**config.mk**
```make
export PLATFORM = ihp-sg13g2
export DESIGN_NAME = midi_tx
export DESIGN_NICKNAME = d
export VERILOG_FILES = /design/src/rtl/midi_tx.sv
export SDC_FILE = /design/constraint.sdc
export NUM_CORES = 1
export LEC_CHECK = 0
export BUFFER_PORTS_ARGS = -buffer_cell sg13g2_buf_2
export CORE_MARGIN = 30
export CORE_UTILIZATION = 25
export CTS_CLUSTER_DIAMETER = 100
export DETAILED_ROUTE_END_ITERATION = 8
export SYNTH_ARGS = -nofsm -noshare
export SYNTH_HDL_FRONTEND = slang
export SYNTH_SLANG_ARGS = --single-unit
```
**constraint.sdc**
```tcl
create_clock -name clk -period 3 [get_ports clk]
set_input_delay 0.3 -clock clk [delete_from_list [all_inputs] [get_ports clk]]
set_output_delay 0.3 -clock clk [all_outputs]
set_load 0.005 [all_outputs]
```
**src/rtl/midi_tx.sv**
```systemverilog
`default_nettype none
// ============================================================================
// Module      : midi_tx
// Description : MIDI 1.0 serial transmitter. Accepts note-on/note-off events
//               over a valid/ready handshake, builds 3-byte channel voice
//               messages (optionally using running status) and shifts them out
//               as UART 8N1 frames.
// Ports       : clk          system clock
//               rst_n        synchronous reset, active low
//               ev_valid     event request
//               ev_ready     high when an event can be accepted (state IDLE)
//               ev_note_on   1 = note-on (0x9n), 0 = note-off (0x8n)
//               ev_channel   MIDI channel 0..15
//               ev_note      note number (data byte 1)
//               ev_velocity  velocity (data byte 2)
//               midi_out     serial line, idle high
//               busy         high while a message is being shifted
// Revision    : 1.0  initial release
// ============================================================================
module midi_tx #(
    parameter int CLKSPEED       = 48_000_000,
    parameter int BAUD           = 31_250,
    parameter bit RUNNING_STATUS = 1'b1
) (
    input  logic       clk,
    input  logic       rst_n,
    input  logic       ev_valid,
    output logic       ev_ready,
    input  logic       ev_note_on,
    input  logic [3:0] ev_channel,
    input  logic [6:0] ev_note,
    input  logic [6:0] ev_velocity,
    output logic       midi_out,
    output logic       busy
);

    localparam int c_BIT_CLKS = CLKSPEED / BAUD;
    localparam int c_TIMER_W  = (c_BIT_CLKS > 2) ? $clog2(c_BIT_CLKS) : 1;
    localparam logic [c_TIMER_W-1:0] c_TIMER_RELOAD = c_TIMER_W'(c_BIT_CLKS - 1);

    generate
        if (c_BIT_CLKS < 2) begin : g_bit_clks_check
            $error("midi_tx: CLKSPEED/BAUD must be at least 2");
        end
    endgenerate

    typedef enum logic [1:0] {
        ST_IDLE  = 2'd0,
        ST_START = 2'd1,
        ST_DATA  = 2'd2,
        ST_STOP  = 2'd3
    } state_t;

    state_t                 r_state,       w_state;
    logic [c_TIMER_W-1:0]   r_timer,       w_timer;
    logic [2:0]             r_bit_idx,     w_bit_idx;
    logic [1:0]             r_byte_idx,    w_byte_idx;   // byte being sent: 0 status, 1 note, 2 velocity
    logic [1:0][7:0]        r_data,        w_data;       // [0] note byte, [1] velocity byte
    logic [7:0]             r_shift,       w_shift;
    logic [7:0]             r_cache,       w_cache;
    logic                   r_cache_valid, w_cache_valid;
    logic                   r_out,         w_out;
    logic                   r_busy,        w_busy;

    logic [7:0]             w_status;
    logic                   w_rs_hit;
    logic                   w_timer_done;

    always_ff @(posedge clk) begin
        if (!rst_n) begin
            r_state       <= ST_IDLE;
            r_timer       <= '0;
            r_bit_idx     <= '0;
            r_byte_idx    <= '0;
            r_data        <= '0;
            r_shift       <= '0;
            r_cache       <= '0;
            r_cache_valid <= 1'b0;
            r_out         <= 1'b1;
            r_busy        <= 1'b0;
        end else begin
            r_state       <= w_state;
            r_timer       <= w_timer;
            r_bit_idx     <= w_bit_idx;
            r_byte_idx    <= w_byte_idx;
            r_data        <= w_data;
            r_shift       <= w_shift;
            r_cache       <= w_cache;
            r_cache_valid <= w_cache_valid;
            r_out         <= w_out;
            r_busy        <= w_busy;
        end
    end

    always_comb begin
        w_state       = r_state;
        w_timer       = r_timer;
        w_bit_idx     = r_bit_idx;
        w_byte_idx    = r_byte_idx;
        w_data        = r_data;
        w_shift       = r_shift;
        w_cache       = r_cache;
        w_cache_valid = r_cache_valid;
        w_out         = r_out;
        w_busy        = r_busy;

        w_status     = {1'b1, (ev_note_on ? 3'b001 : 3'b000), ev_channel};
        w_rs_hit     = RUNNING_STATUS && r_cache_valid && (w_status == r_cache);
        w_timer_done = (r_timer == '0);

        // The timer counts down once per clock and stops at zero; every bit
        // transition below reloads it so each level lasts exactly c_BIT_CLKS.
        if (r_state != ST_IDLE && !w_timer_done) begin
            w_timer = r_timer - 1'b1;
        end

        case (r_state)
            ST_IDLE: begin
                if (ev_valid) begin
                    w_data    = {{1'b0, ev_velocity}, {1'b0, ev_note}};
                    w_bit_idx = '0;
                    w_timer   = c_TIMER_RELOAD;
                    w_state   = ST_START;
                    w_out     = 1'b0;
                    w_busy    = 1'b1;
                    if (w_rs_hit) begin
                        // Status already on the wire: start with the note byte.
                        w_byte_idx = 2'd1;
                        w_shift    = {1'b0, ev_note};
                    end else begin
                        w_byte_idx    = 2'd0;
                        w_shift       = w_status;
                        w_cache       = w_status;
                        w_cache_valid = 1'b1;
                    end
                end
            end

            ST_START: begin
                if (w_timer_done) begin
                    w_state   = ST_DATA;
                    w_timer   = c_TIMER_RELOAD;
                    w_bit_idx = '0;
                    w_out     = r_shift[0];
                end
            end

            ST_DATA: begin
                if (w_timer_done) begin
                    w_timer = c_TIMER_RELOAD;
                    if (r_bit_idx == 3'd7) begin
                        w_state = ST_STOP;
                        w_out   = 1'b1;
                    end else begin
                        // LSB-first: the register shifts right, bit 1 is next.
                        w_bit_idx = r_bit_idx + 3'd1;
                        w_shift   = {1'b0, r_shift[7:1]};
                        w_out     = r_shift[1];
                    end
                end
            end

            ST_STOP: begin
                if (w_timer_done) begin
                    if (r_byte_idx != 2'd2) begin
                        // Next byte starts immediately: no idle gap inside a message.
                        w_shift    = r_data[r_byte_idx[0]];
                        w_byte_idx = r_byte_idx + 2'd1;
                        w_state    = ST_START;
                        w_timer    = c_TIMER_RELOAD;
                        w_out      = 1'b0;
                    end else begin
                        w_state = ST_IDLE;
                        w_busy  = 1'b0;
                    end
                end
            end

            default: begin
                w_state = ST_IDLE;
                w_out   = 1'b1;
                w_busy  = 1'b0;
            end
        endcase
    end

    assign ev_ready = (r_state == ST_IDLE);
    assign midi_out = r_out;
    assign busy     = r_busy;

endmodule
`default_nettype wire
```
==> results.md, run 1 <==
* Post-CTS sizing at 0
* Power per cell area at 265 nW/um^2
* Slew margin rel. at 87.1%
* Hold path depth at 2
* Critical Path RT at 3.04 ns
* Routed via count at 2318
* Cell variety after synth at 33
* Peak VDD IR at 7.20 mV
* Clock transition at path regs at 0.03 ns
* ANT cells at 0
* Final max-slew violation count at 0
* Startpoint Class: register
* Setup total negative slack at 0 ns
* RSZ-0062 raised after global routing: false
* Post-synthesis instance total at 312
* First-pass GRT wire length at 15900 um
* ANT nets after route at 0
* DIE AREA at 39700 um^2
* Synthesized cell area at 4850 um^2
* Synth warn at 1
* Seq cells post-synth at 48
* Setup WS post-layout at 1.60 ns
* Critical path capture point type: register
* Nets@finish at 422
* Worst slew pin tran at 0.323 ns
* R2R Path Start: r_cache[0]$_SDFFE_PN0P_
* Row count at 36
* CTS sink cnt at 48
* Initial core utilization at 25.7%
* Leak Pwr at 839 nW
* Final hold violation count at 0
* Setup Skew at 0.00237 ns
* DRT iter0 DRCs at 109
* CTS tree: done
* Post-CTS setup buffer count at 0
* Core footprint at 18900 um^2
* CTS Buf Count at 9
* Ports at 25
* Post-DP HPWL at 7580 um
* Worst Setup Path Type: reg -> reg
* CP arrival at 1.44 ns
* Post-DR vias/cell at 5.82
* Initial antenna violation count at 0
* Max-cap violation count at 0
* WHS Endpoint: r_shift[2]$_SDFFE_PN0P_
* Total GRT Usage at 3.47%
* Internal power at 0.00122 W
* CP Max Fanout at 8
* Post-DR wirelength/cell at 24.2 um
* Pin count of the biggest net entering global routing at 9
* CTS Root Cell: buf_8
* Placer Congestion at 0.482
* Area grow syn2layout at 16.3%
* Die width at 199 um
* Switching Fraction at 18.7%
* Crit Reg-Reg Endpoint: r_shift[0]$_SDFFE_PN0P_
* P_sw at 0.000280 W
* Mapped Avg Cell Area at 15.6 um^2
* Max-fanout violation count at 0
* Worst-Skew Late Latency at 0.17 ns
* Utilization after layout at 29.9%
* Tapcells at 0
* Chip Height at 199 um
* Final wirelength at 9620 um
* # hold bufs at CTS at 0
* Number of global-route vias before repair at 2521
* Ratio of cells with drive above 1 in the final layout at 12.3%
* Outcome: finished, final reports clean
* Clock Path Buffers at 2
* Grt ovf at 0
* Input/output buffers at 24
* Tcrit/Tclk final at 46.6%
* Crit path time final at 1.40 ns
* Flop2flop setup slack at 1.60 ns
* TritonRoute pass-1 iters at 4
* Worst min path class: reg -> reg
* DR DRC count at 0
* Sequential share of power at 63.6%
* Register area share after synthesis at 48.5%
* Hold Crit Start: r_shift[2]$_SDFFE_PN0P_
* Clock power share at 25.2%
* R2R cell count at 6
* Most frequent cells in the layout: 50 x nand2_1, 50 x a21oi_1, 48 x dfrbpq_1, 48 x tiehi
* Fmax achieved at 0.715 GHz
* H-tree depth at 3
* Worst slack, placed at 1.43 ns
* Final setup viols at 0
* Logic pwr share at 11.2%
-- worst max-delay path by stage --
stage,start,to,slack (ns)
after global placement,ev_channel[0],r_shift[0]$_SDFFE_PN0P_,1.54
after CTS,r_cache[0]$_SDFFE_PN0P_,r_shift[0]$_SDFFE_PN0P_,1.59
after floorplan,r_timer[2]$_SDFF_PN0_,r_byte_idx[0]$_SDFFE_PN0P_,1.85
after detailed placement,ev_channel[0],r_shift[0]$_SDFFE_PN0P_,1.43
after global routing,r_cache[0]$_SDFFE_PN0P_,r_shift[0]$_SDFFE_PN0P_,1.48
final,r_cache[0]$_SDFFE_PN0P_,r_shift[0]$_SDFFE_PN0P_,1.60
-- worst max-delay path, stage by stage, from the launching register on --
cell,delay [ns]
dfrbpq_1,0.20
xnor2_1,0.10
and4_1,0.18
nand3_1,0.28
nor2_2,0.26
a221oi_1,0.14
o21ai_1,0.11
-- synth_stat cells --
| cell | count | area, um^2 |
|---|---|---|
| nor4_2 | 2 | 43.5 |
| tiehi | 1 | 7.26 |
| o21ai_1 | 21 | 191 |
| inv_1 | 8 | 43.5 |
| nor2_1 | 21 | 152 |
| nor4_1 | 4 | 43.5 |
| or3_1 | 1 | 12.7 |
| nor3_1 | 7 | 63.5 |
| a21o_1 | 2 | 25.4 |
| mux2_1 | 7 | 127 |
| a221oi_1 | 7 | 102 |
| a22oi_1 | 5 | 54.2 |
| nand2_2 | 2 | 21.8 |
| nor2b_1 | 10 | 90.7 |
| a21oi_1 | 50 | 454 |
| or2_1 | 3 | 27.2 |
| and4_1 | 1 | 14.5 |
| a21oi_2 | 3 | 43.5 |
| nor2_2 | 6 | 65.3 |
| xor2_1 | 2 | 29.0 |
| xnor2_1 | 11 | 160 |
| nand2_1 | 50 | 363 |
| nand4_1 | 2 | 21.8 |
| nand3_1 | 7 | 63.5 |
| buf_1 | 12 | 87.1 |
| nand2b_1 | 3 | 27.2 |
| and2_1 | 5 | 45.4 |
| buf_4 | 2 | 29.0 |
| nand2b_2 | 1 | 14.5 |
| inv_2 | 2 | 14.5 |
| buf_2 | 4 | 36.3 |
| dfrbpq_1 | 48 | 2350 |
| or4_1 | 2 | 29.0 |
-- power groups by stage --
stage	logic, W	clock network, W	registers (W)
5_1_grt	0.000192	0.000409	0.000955
3_5_place_dp	0.000167	0	0.000959
3_3_place_gp	0.000163	0	0.000958
6_report	0.000168	0.000377	0.000951
4_1_cts	0.000168	0.000389	0.000952
2_1_floorplan	0.000121	0	0.000952
-- per-stage QoR --
| stage | total power [W] | instance area [um^2] | hold slack (ns) | std cells |
|---|---|---|---|---|
| floorplan | 0.00107 | 5190 | 0.265 | 359 |
| global placement | 0.00112 | 5430 | 0.278 | 389 |
| detailed placement | 0.00113 | 5430 | 0.284 | 389 |
| CTS | 0.00151 | 5650 | 0.286 | 398 |
| global route | 0.00156 | 5650 | 0.285 | 398 |
| finish | 0.00150 | 5650 | 0.293 | 398 |
-- layout make-up --
class,count,area [um^2]
clock buffers,9,212
fillers,1303,13200
inverters,10,58.1
multi-input cells,235,2280
flip-flops and latches,48,2350
tie cells,48,348
repair buffers,48,392
-- layer usage --
layer,up-vias,GRT usage [%],wire [um]
Metal5,-,0,0
Metal3,29,5.86,4340
Metal2,1040,8.27,5200
Metal4,0,0,78
Metal1,1249,-,-
-- kinds of logic (layout without fill, tap and decap cells) --
family	Yosys count	in the layout	share of synthesized area, %
AND/OR/NAND/NOR	127	127	22.7
AO/OA/AOI/OAI	88	88	17.9
flip-flops	48	48	48.5
buffers and inverters	28	67	4.34
XOR/XNOR	13	13	3.89
multiplexers	7	7	2.62
other	1	48	0.150
-- state kept, by name (all words and copies together) (netlist names) --
name and flops:
r_shift 8, r_state 2, r_bit_idx 3, midi_out 1, busy 1, r_timer 11
r_byte_idx 2, r_data 14, r_cache 6
Power figures use the tool's default switching activity.
==> inputs of run 2 (changes only) <==
- clock period: 3 -> 1.4 ns (I/O delays scaled with it)
==> run 2 against run 1 <==
  * Via count fell by 0.47%
  * Clock power rose by 120%
  * Critical path depth rose by 2
  * Sequential share of layout area fell by 0.50 points
  * Critical endpoint is now r_shift[1]$_SDFFE_PN0P_
  * Largest cell class unchanged
==> results.md, run 2 (same netlist as run 1, synthesis figures left out) <==
* Post-DP HPWL at 7460 um
* Total GRT Usage at 3.28%
* Metal4 WL at 177 um
* Highest-delay cell along the critical path: dfrbpq_1
* CTS Buf Count at 9
* Top Registers: r_data: 14 flops, r_timer: 11 flops, r_shift: 8 flops
* Largest register FFs at 14
* Clock Path Buffers at 2
* Leak Pwr at 832 nW
* Final wirelength at 9490 um
* P_sw at 0.000613 W
* CTS tree: done
* Final max-slew violation count at 0
* Flop2flop setup slack at 0.07 ns
* DRT iter0 DRCs at 144
* CTS Root Cell: buf_8
* Chip Height at 199 um
* Placed insts at 392
* Nets@finish at 431
* DR DRC count at 0
* Sequential share of power at 63.3%
* Hold Slack at 0.135 ns
* Slew margin rel. at 92.5%
* DIE AREA at 39700 um^2
* ANT nets after route at 0
* Most frequent cells in the layout: 50 x nand2_1, 50 x a21oi_1, 48 x dfrbpq_1, 48 x tiehi, 31 x buf_1
* CP Max Fanout at 7
* Clock power share at 25.4%
* Worst-Skew Late Latency at 0.18 ns
* Startpoint Class: register
* Pin count of the biggest net entering global routing at 9
* Largest Register: r_data
* Tcrit/Tclk final at 94.8%
* Number of global-route vias before repair at 2384
* Clock transition at path regs at 0.03 ns
* Slowest stage delay, CP at 0.21 ns
* Worst min path class: in -> reg
* Ports at 25
* Logic pwr share at 11.3%
* Post-DR wirelength/cell at 23.3 um
* Worst Setup Path Type: reg -> reg
* CP arrival at 1.38 ns
* TritonRoute pass-1 iters at 4
* H-tree depth at 3
* Critical Path RT at 1.46 ns
* Routed via count at 2307
* Grt ovf at 0
* Design area at 5720 um^2
* Max-cap violation count at 0
* Critical path capture point type: register
* Non-Filler Instances at 407
* Setup Skew at 0.00388 ns
* Row count at 36
* First-pass GRT wire length at 14900 um
* Input/output buffers at 24
* Initial antenna violation count at 0
* # hold bufs at CTS at 0
* Power per cell area at 564 nW/um^2
* Die width at 199 um
* DRT Metal2 WL at 5160 um
* ANT cells at 0
* Worst path cell trace: nor4_2, nand2_2, nand2b_2, buf_1, a21oi_2, buf_1, o21ai_1, a21oi_1
* Outcome: finished, final reports clean
* Ratio of cells with drive above 1 in the final layout at 12.5%
* Placer Congestion at 0.484
* Fmax achieved at 0.754 GHz
* Routed wl Metal3 at 4150 um
* Max-fanout violation count at 0
* Final hold violation count at 0
* Post-DR vias/cell at 5.67
* Switching Fraction at 19.0%
* Worst slew pin tran at 0.188 ns
* Placed cell area at 5460 um^2
* Core footprint at 18900 um^2
* Tapcells at 0
* Area grow syn2layout at 17.8%
* Internal power at 0.00261 W
* Final setup viols at 0
* Initial core utilization at 25.7%
* Crit path time final at 1.33 ns
* Crit-path most repeated cell: buf_1
* Peak VDD IR at 17.5 mV
* CTS sink cnt at 48
[run 2: changes by cell type in the layout (fill, tap and decap cells not counted), sizes merged]
cell and change:
buf +9
[run 2: final timing paths]
path / from / to / cells past startpoint
hold / removal: ev_velocity[3] / r_data[11]$_SDFFE_PN0P_ / 3
hold reg to reg: r_shift[4]$_SDFFE_PN0P_ / r_shift[4]$_SDFFE_PN0P_ / 2
setup reg to reg: r_timer[2]$_SDFF_PN0_ / r_shift[1]$_SDFFE_PN0P_ / 8
setup / recovery: r_timer[2]$_SDFF_PN0_ / r_shift[1]$_SDFFE_PN0P_ / 8
[run 2: layer usage]
metal	GRT usage (%)	up-vias	share of wire (%)
Metal1	-	1257	-
Metal2	7.99	1007	54
Metal3	5.39	43	44
Metal4	0	0	1.9
Metal5	0	-	0
[run 2: power by group through the flow]
stage | Clock [W] | Combinational, W | Sequential (W)
2_1_floorplan | 0 | 0.000259 | 0.00204
3_3_place_gp | 0 | 0.000349 | 0.00205
3_5_place_dp | 0 | 0.000357 | 0.00206
4_1_cts | 0.000838 | 0.000359 | 0.00204
5_1_grt | 0.000890 | 0.000409 | 0.00205
6_report | 0.000819 | 0.000366 | 0.00204
[run 2: through the flow]
stage | TNS, ns | worst slack, ns | util [%] | power, W
after CTS | 0 | 0.0690 | 30.0 | 0.00324
after detailed placement | 0 | 0.0818 | 28.9 | 0.00241
final | 0 | 0.0735 | 30.3 | 0.00322
after floorplan | 0 | 0.245 | - | 0.00230
after global routing | -0.0124 | -0.0108 | 30.3 | 0.00335
after global placement | 0 | 0.152 | 28.9 | 0.00240
[run 2: layout make-up]
cell class,instances,area (um^2)
tie,48,348
inverter,10,58.1
timing repair buffer,57,461
sequential,48,2350
fill,1313,13200
multi-input combinational,235,2280
clock buffer,9,212
[run 2: worst max-delay path: cells and delay by family (launching register included)]
kind | cells | cell delay (ns)
AOI/OAI and AO/OA | 3 | 0.29
buffers and inverters | 2 | 0.24
DFF | 1 | 0.21
and+or+nand+nor | 3 | 0.46
[run 2: what timing repair did]
| item | in CTS | in global routing |
|---|---|---|
| setup buffers | 0 | 6 |
| endpoints found under the hold margin | 0 | 0 |
| resized for setup | 0 | 1 |
| setup endpoints to repair | 0 | 9 |
==> inputs of run 3 (changes only) <==
- CELL_PAD_IN_SITES_DETAIL_PLACEMENT: not set -> 2
- CELL_PAD_IN_SITES_GLOBAL_PLACEMENT: not set -> 2
- PLACE_DENSITY_LB_ADDON: not set -> 0.1
==> run 3 against run 2 <==
  * Final area is 0.57% higher
  * Core utilization is 0.17 points higher
  * Maximum frequency is 5.3% higher
  * Worst hold slack better by 0.0026 ns
  * Count of clock-buffer cells in the layout stayed put
  * Highest routed layer unchanged
==> results.md, run 3 (same netlist as run 1, synthesis figures left out) <==
* Critical Path RT at 1.45 ns
* ANT nets after route at 0
* Outcome: finished, final reports clean
* Max-fanout violation count at 0
* Slew margin rel. at 90.2%
* Core footprint at 18900 um^2
* Final wirelength at 11500 um
* TritonRoute pass-1 iters at 4
* Largest register FFs at 14
* Global-route Metal4 utilization at 0%
* Slowest stage delay, CP at 0.21 ns
* RSZ-0062 raised after global routing: false
* GRT busiest layer: Metal2
* Final max-slew violation count at 0
* Area grow syn2layout at 18.4%
* Ports at 25
* Max-cap violation count at 0
* Flop2flop setup slack at 0.14 ns
* Initial core utilization at 25.7%
* Number of global-route vias before repair at 2606
* CTS Root Cell: buf_8
* Startpoint Class: register
* Initial antenna violation count at 0
* CTS tree: done
* Tot Pwr at 0.00326 W
* GR Metal3 Demand/Resource at 6.66%
* Peak VDD IR at 4.36 mV
* Final setup viols at 0
* Input/output buffers at 24
* Post-DR wirelength/cell at 28.2 um
* Most frequent cells in the layout: 50 x nand2_1, 50 x a21oi_1, 48 x dfrbpq_1, 48 x tiehi, 29 x buf_1
* Nets@finish at 433
* Total GRT Usage at 4.09%
* Worst-Skew Late Latency at 0.17 ns
* CTS Buf Count at 9
* Clock transition at path regs at 0.03 ns
* Metal2 Use GR at 10.0%
* Routed via count at 2349
* Die width at 199 um
* Fmax achieved at 0.793 GHz
* Worst min path class: in -> reg
* Worst path cell trace: or2_1, nor4_2, nand2b_2, buf_4, o21ai_1, mux2_1, a21oi_2
* Highest-delay cell along the critical path: mux2_1
* Ratio of cells with drive above 1 in the final layout at 13.4%
* # hold bufs at CTS at 0
* Leak Pwr at 825 nW
* Clock Path Buffers at 2
* Row count at 36
* Final hold violation count at 0
* Tcrit/Tclk final at 90.0%
* ANT cells at 0
* Non-Filler Instances at 409
* Critical path capture point type: register
* Hold path depth at 3
* Grt ovf at 0
* CP Max Fanout at 4
* Power per cell area at 567 nW/um^2
* DIE AREA at 39700 um^2
* Pin count of the biggest net entering global routing at 9
* CTS sink cnt at 48
* Post-DR vias/cell at 5.74
* Chip Height at 199 um
* First-pass GRT wire length at 18100 um
* Largest Register: r_data
* Setup total negative slack at 0 ns
* DR DRC count at 0
* Worst Setup Path Type: reg -> reg
* Placer Congestion at 0.486
* H-tree depth at 3
* R2R cell count at 7
* Crit path time final at 1.26 ns
* Placed insts at 395
* CP arrival at 1.31 ns
* Setup Skew at 0.00432 ns
* Post-DP HPWL at 9030 um
* Fill count at 1364
* Tapcells at 0
* Top Registers: r_data: 14 flops, r_timer: 11 flops, r_shift: 8 flops
* Worst slew pin tran at 0.246 ns
* DRT iter0 DRCs at 67
## run 3: where the power goes
group	internal (W)	switching, W
Combinational	0.000152	0.000226
Sequential	0.00199	0.0000511
Clock	0.000473	0.000367
## run 3: per-stage QoR
step | setup WS, ns | hold WS, ns | area, um^2 | util (%)
2_1_floorplan | 0.245 | 0.244 | 5190 | -
3_3_place_gp | 0.172 | 0.283 | 5480 | 29.1
3_5_place_dp | 0.115 | 0.288 | 5480 | 29.1
4_1_cts | 0.0715 | 0.126 | 5700 | 30.2
5_1_grt | 0.0355 | 0.130 | 5750 | 30.4
6_report | 0.140 | 0.137 | 5750 | 30.4
## run 3: final cells by class
cell class	instances	area, um^2	area share, %
sequential	48	2350	40.9
multi-input combinational	235	2280	39.7
timing repair buffer	59	494	8.59
tie	48	348	6.06
clock buffer	9	212	3.69
inverter	10	58.1	1.01
## run 3: worst max-delay path: cells and delay by family, from the launching register on
family                 cells  cell delay (ns)
buffers and inverters      1             0.09
muxes                      1             0.21
and+or+nand+nor            3             0.40
DFF                        1             0.20
AOI/OAI and AO/OA          2             0.24
## run 3: per-layer routing
layer | up-vias | routed length [um]
Metal1 | 1263 | -
Metal2 | 1076 | 6430
Metal3 | 10 | 5060
Metal4 | 0 | 44
Metal5 | - | 0
## run 3: worst paths after layout
check,end,from
worst min register to register,r_shift[3]$_SDFFE_PN0P_,r_shift[3]$_SDFFE_PN0P_
worst max-delay path,r_byte_idx[0]$_SDFFE_PN0P_,r_timer[7]$_SDFF_PN0_
worst max register to register,r_byte_idx[0]$_SDFFE_PN0P_,r_timer[7]$_SDFF_PN0_
worst min-delay path,r_data[14]$_SDFFE_PN0P_,ev_velocity[6]
## run 3: repair_timing
item	CTS	global route
endpoints found under the setup margin	0	15
resized for setup	0	0
setup buffers	0	5
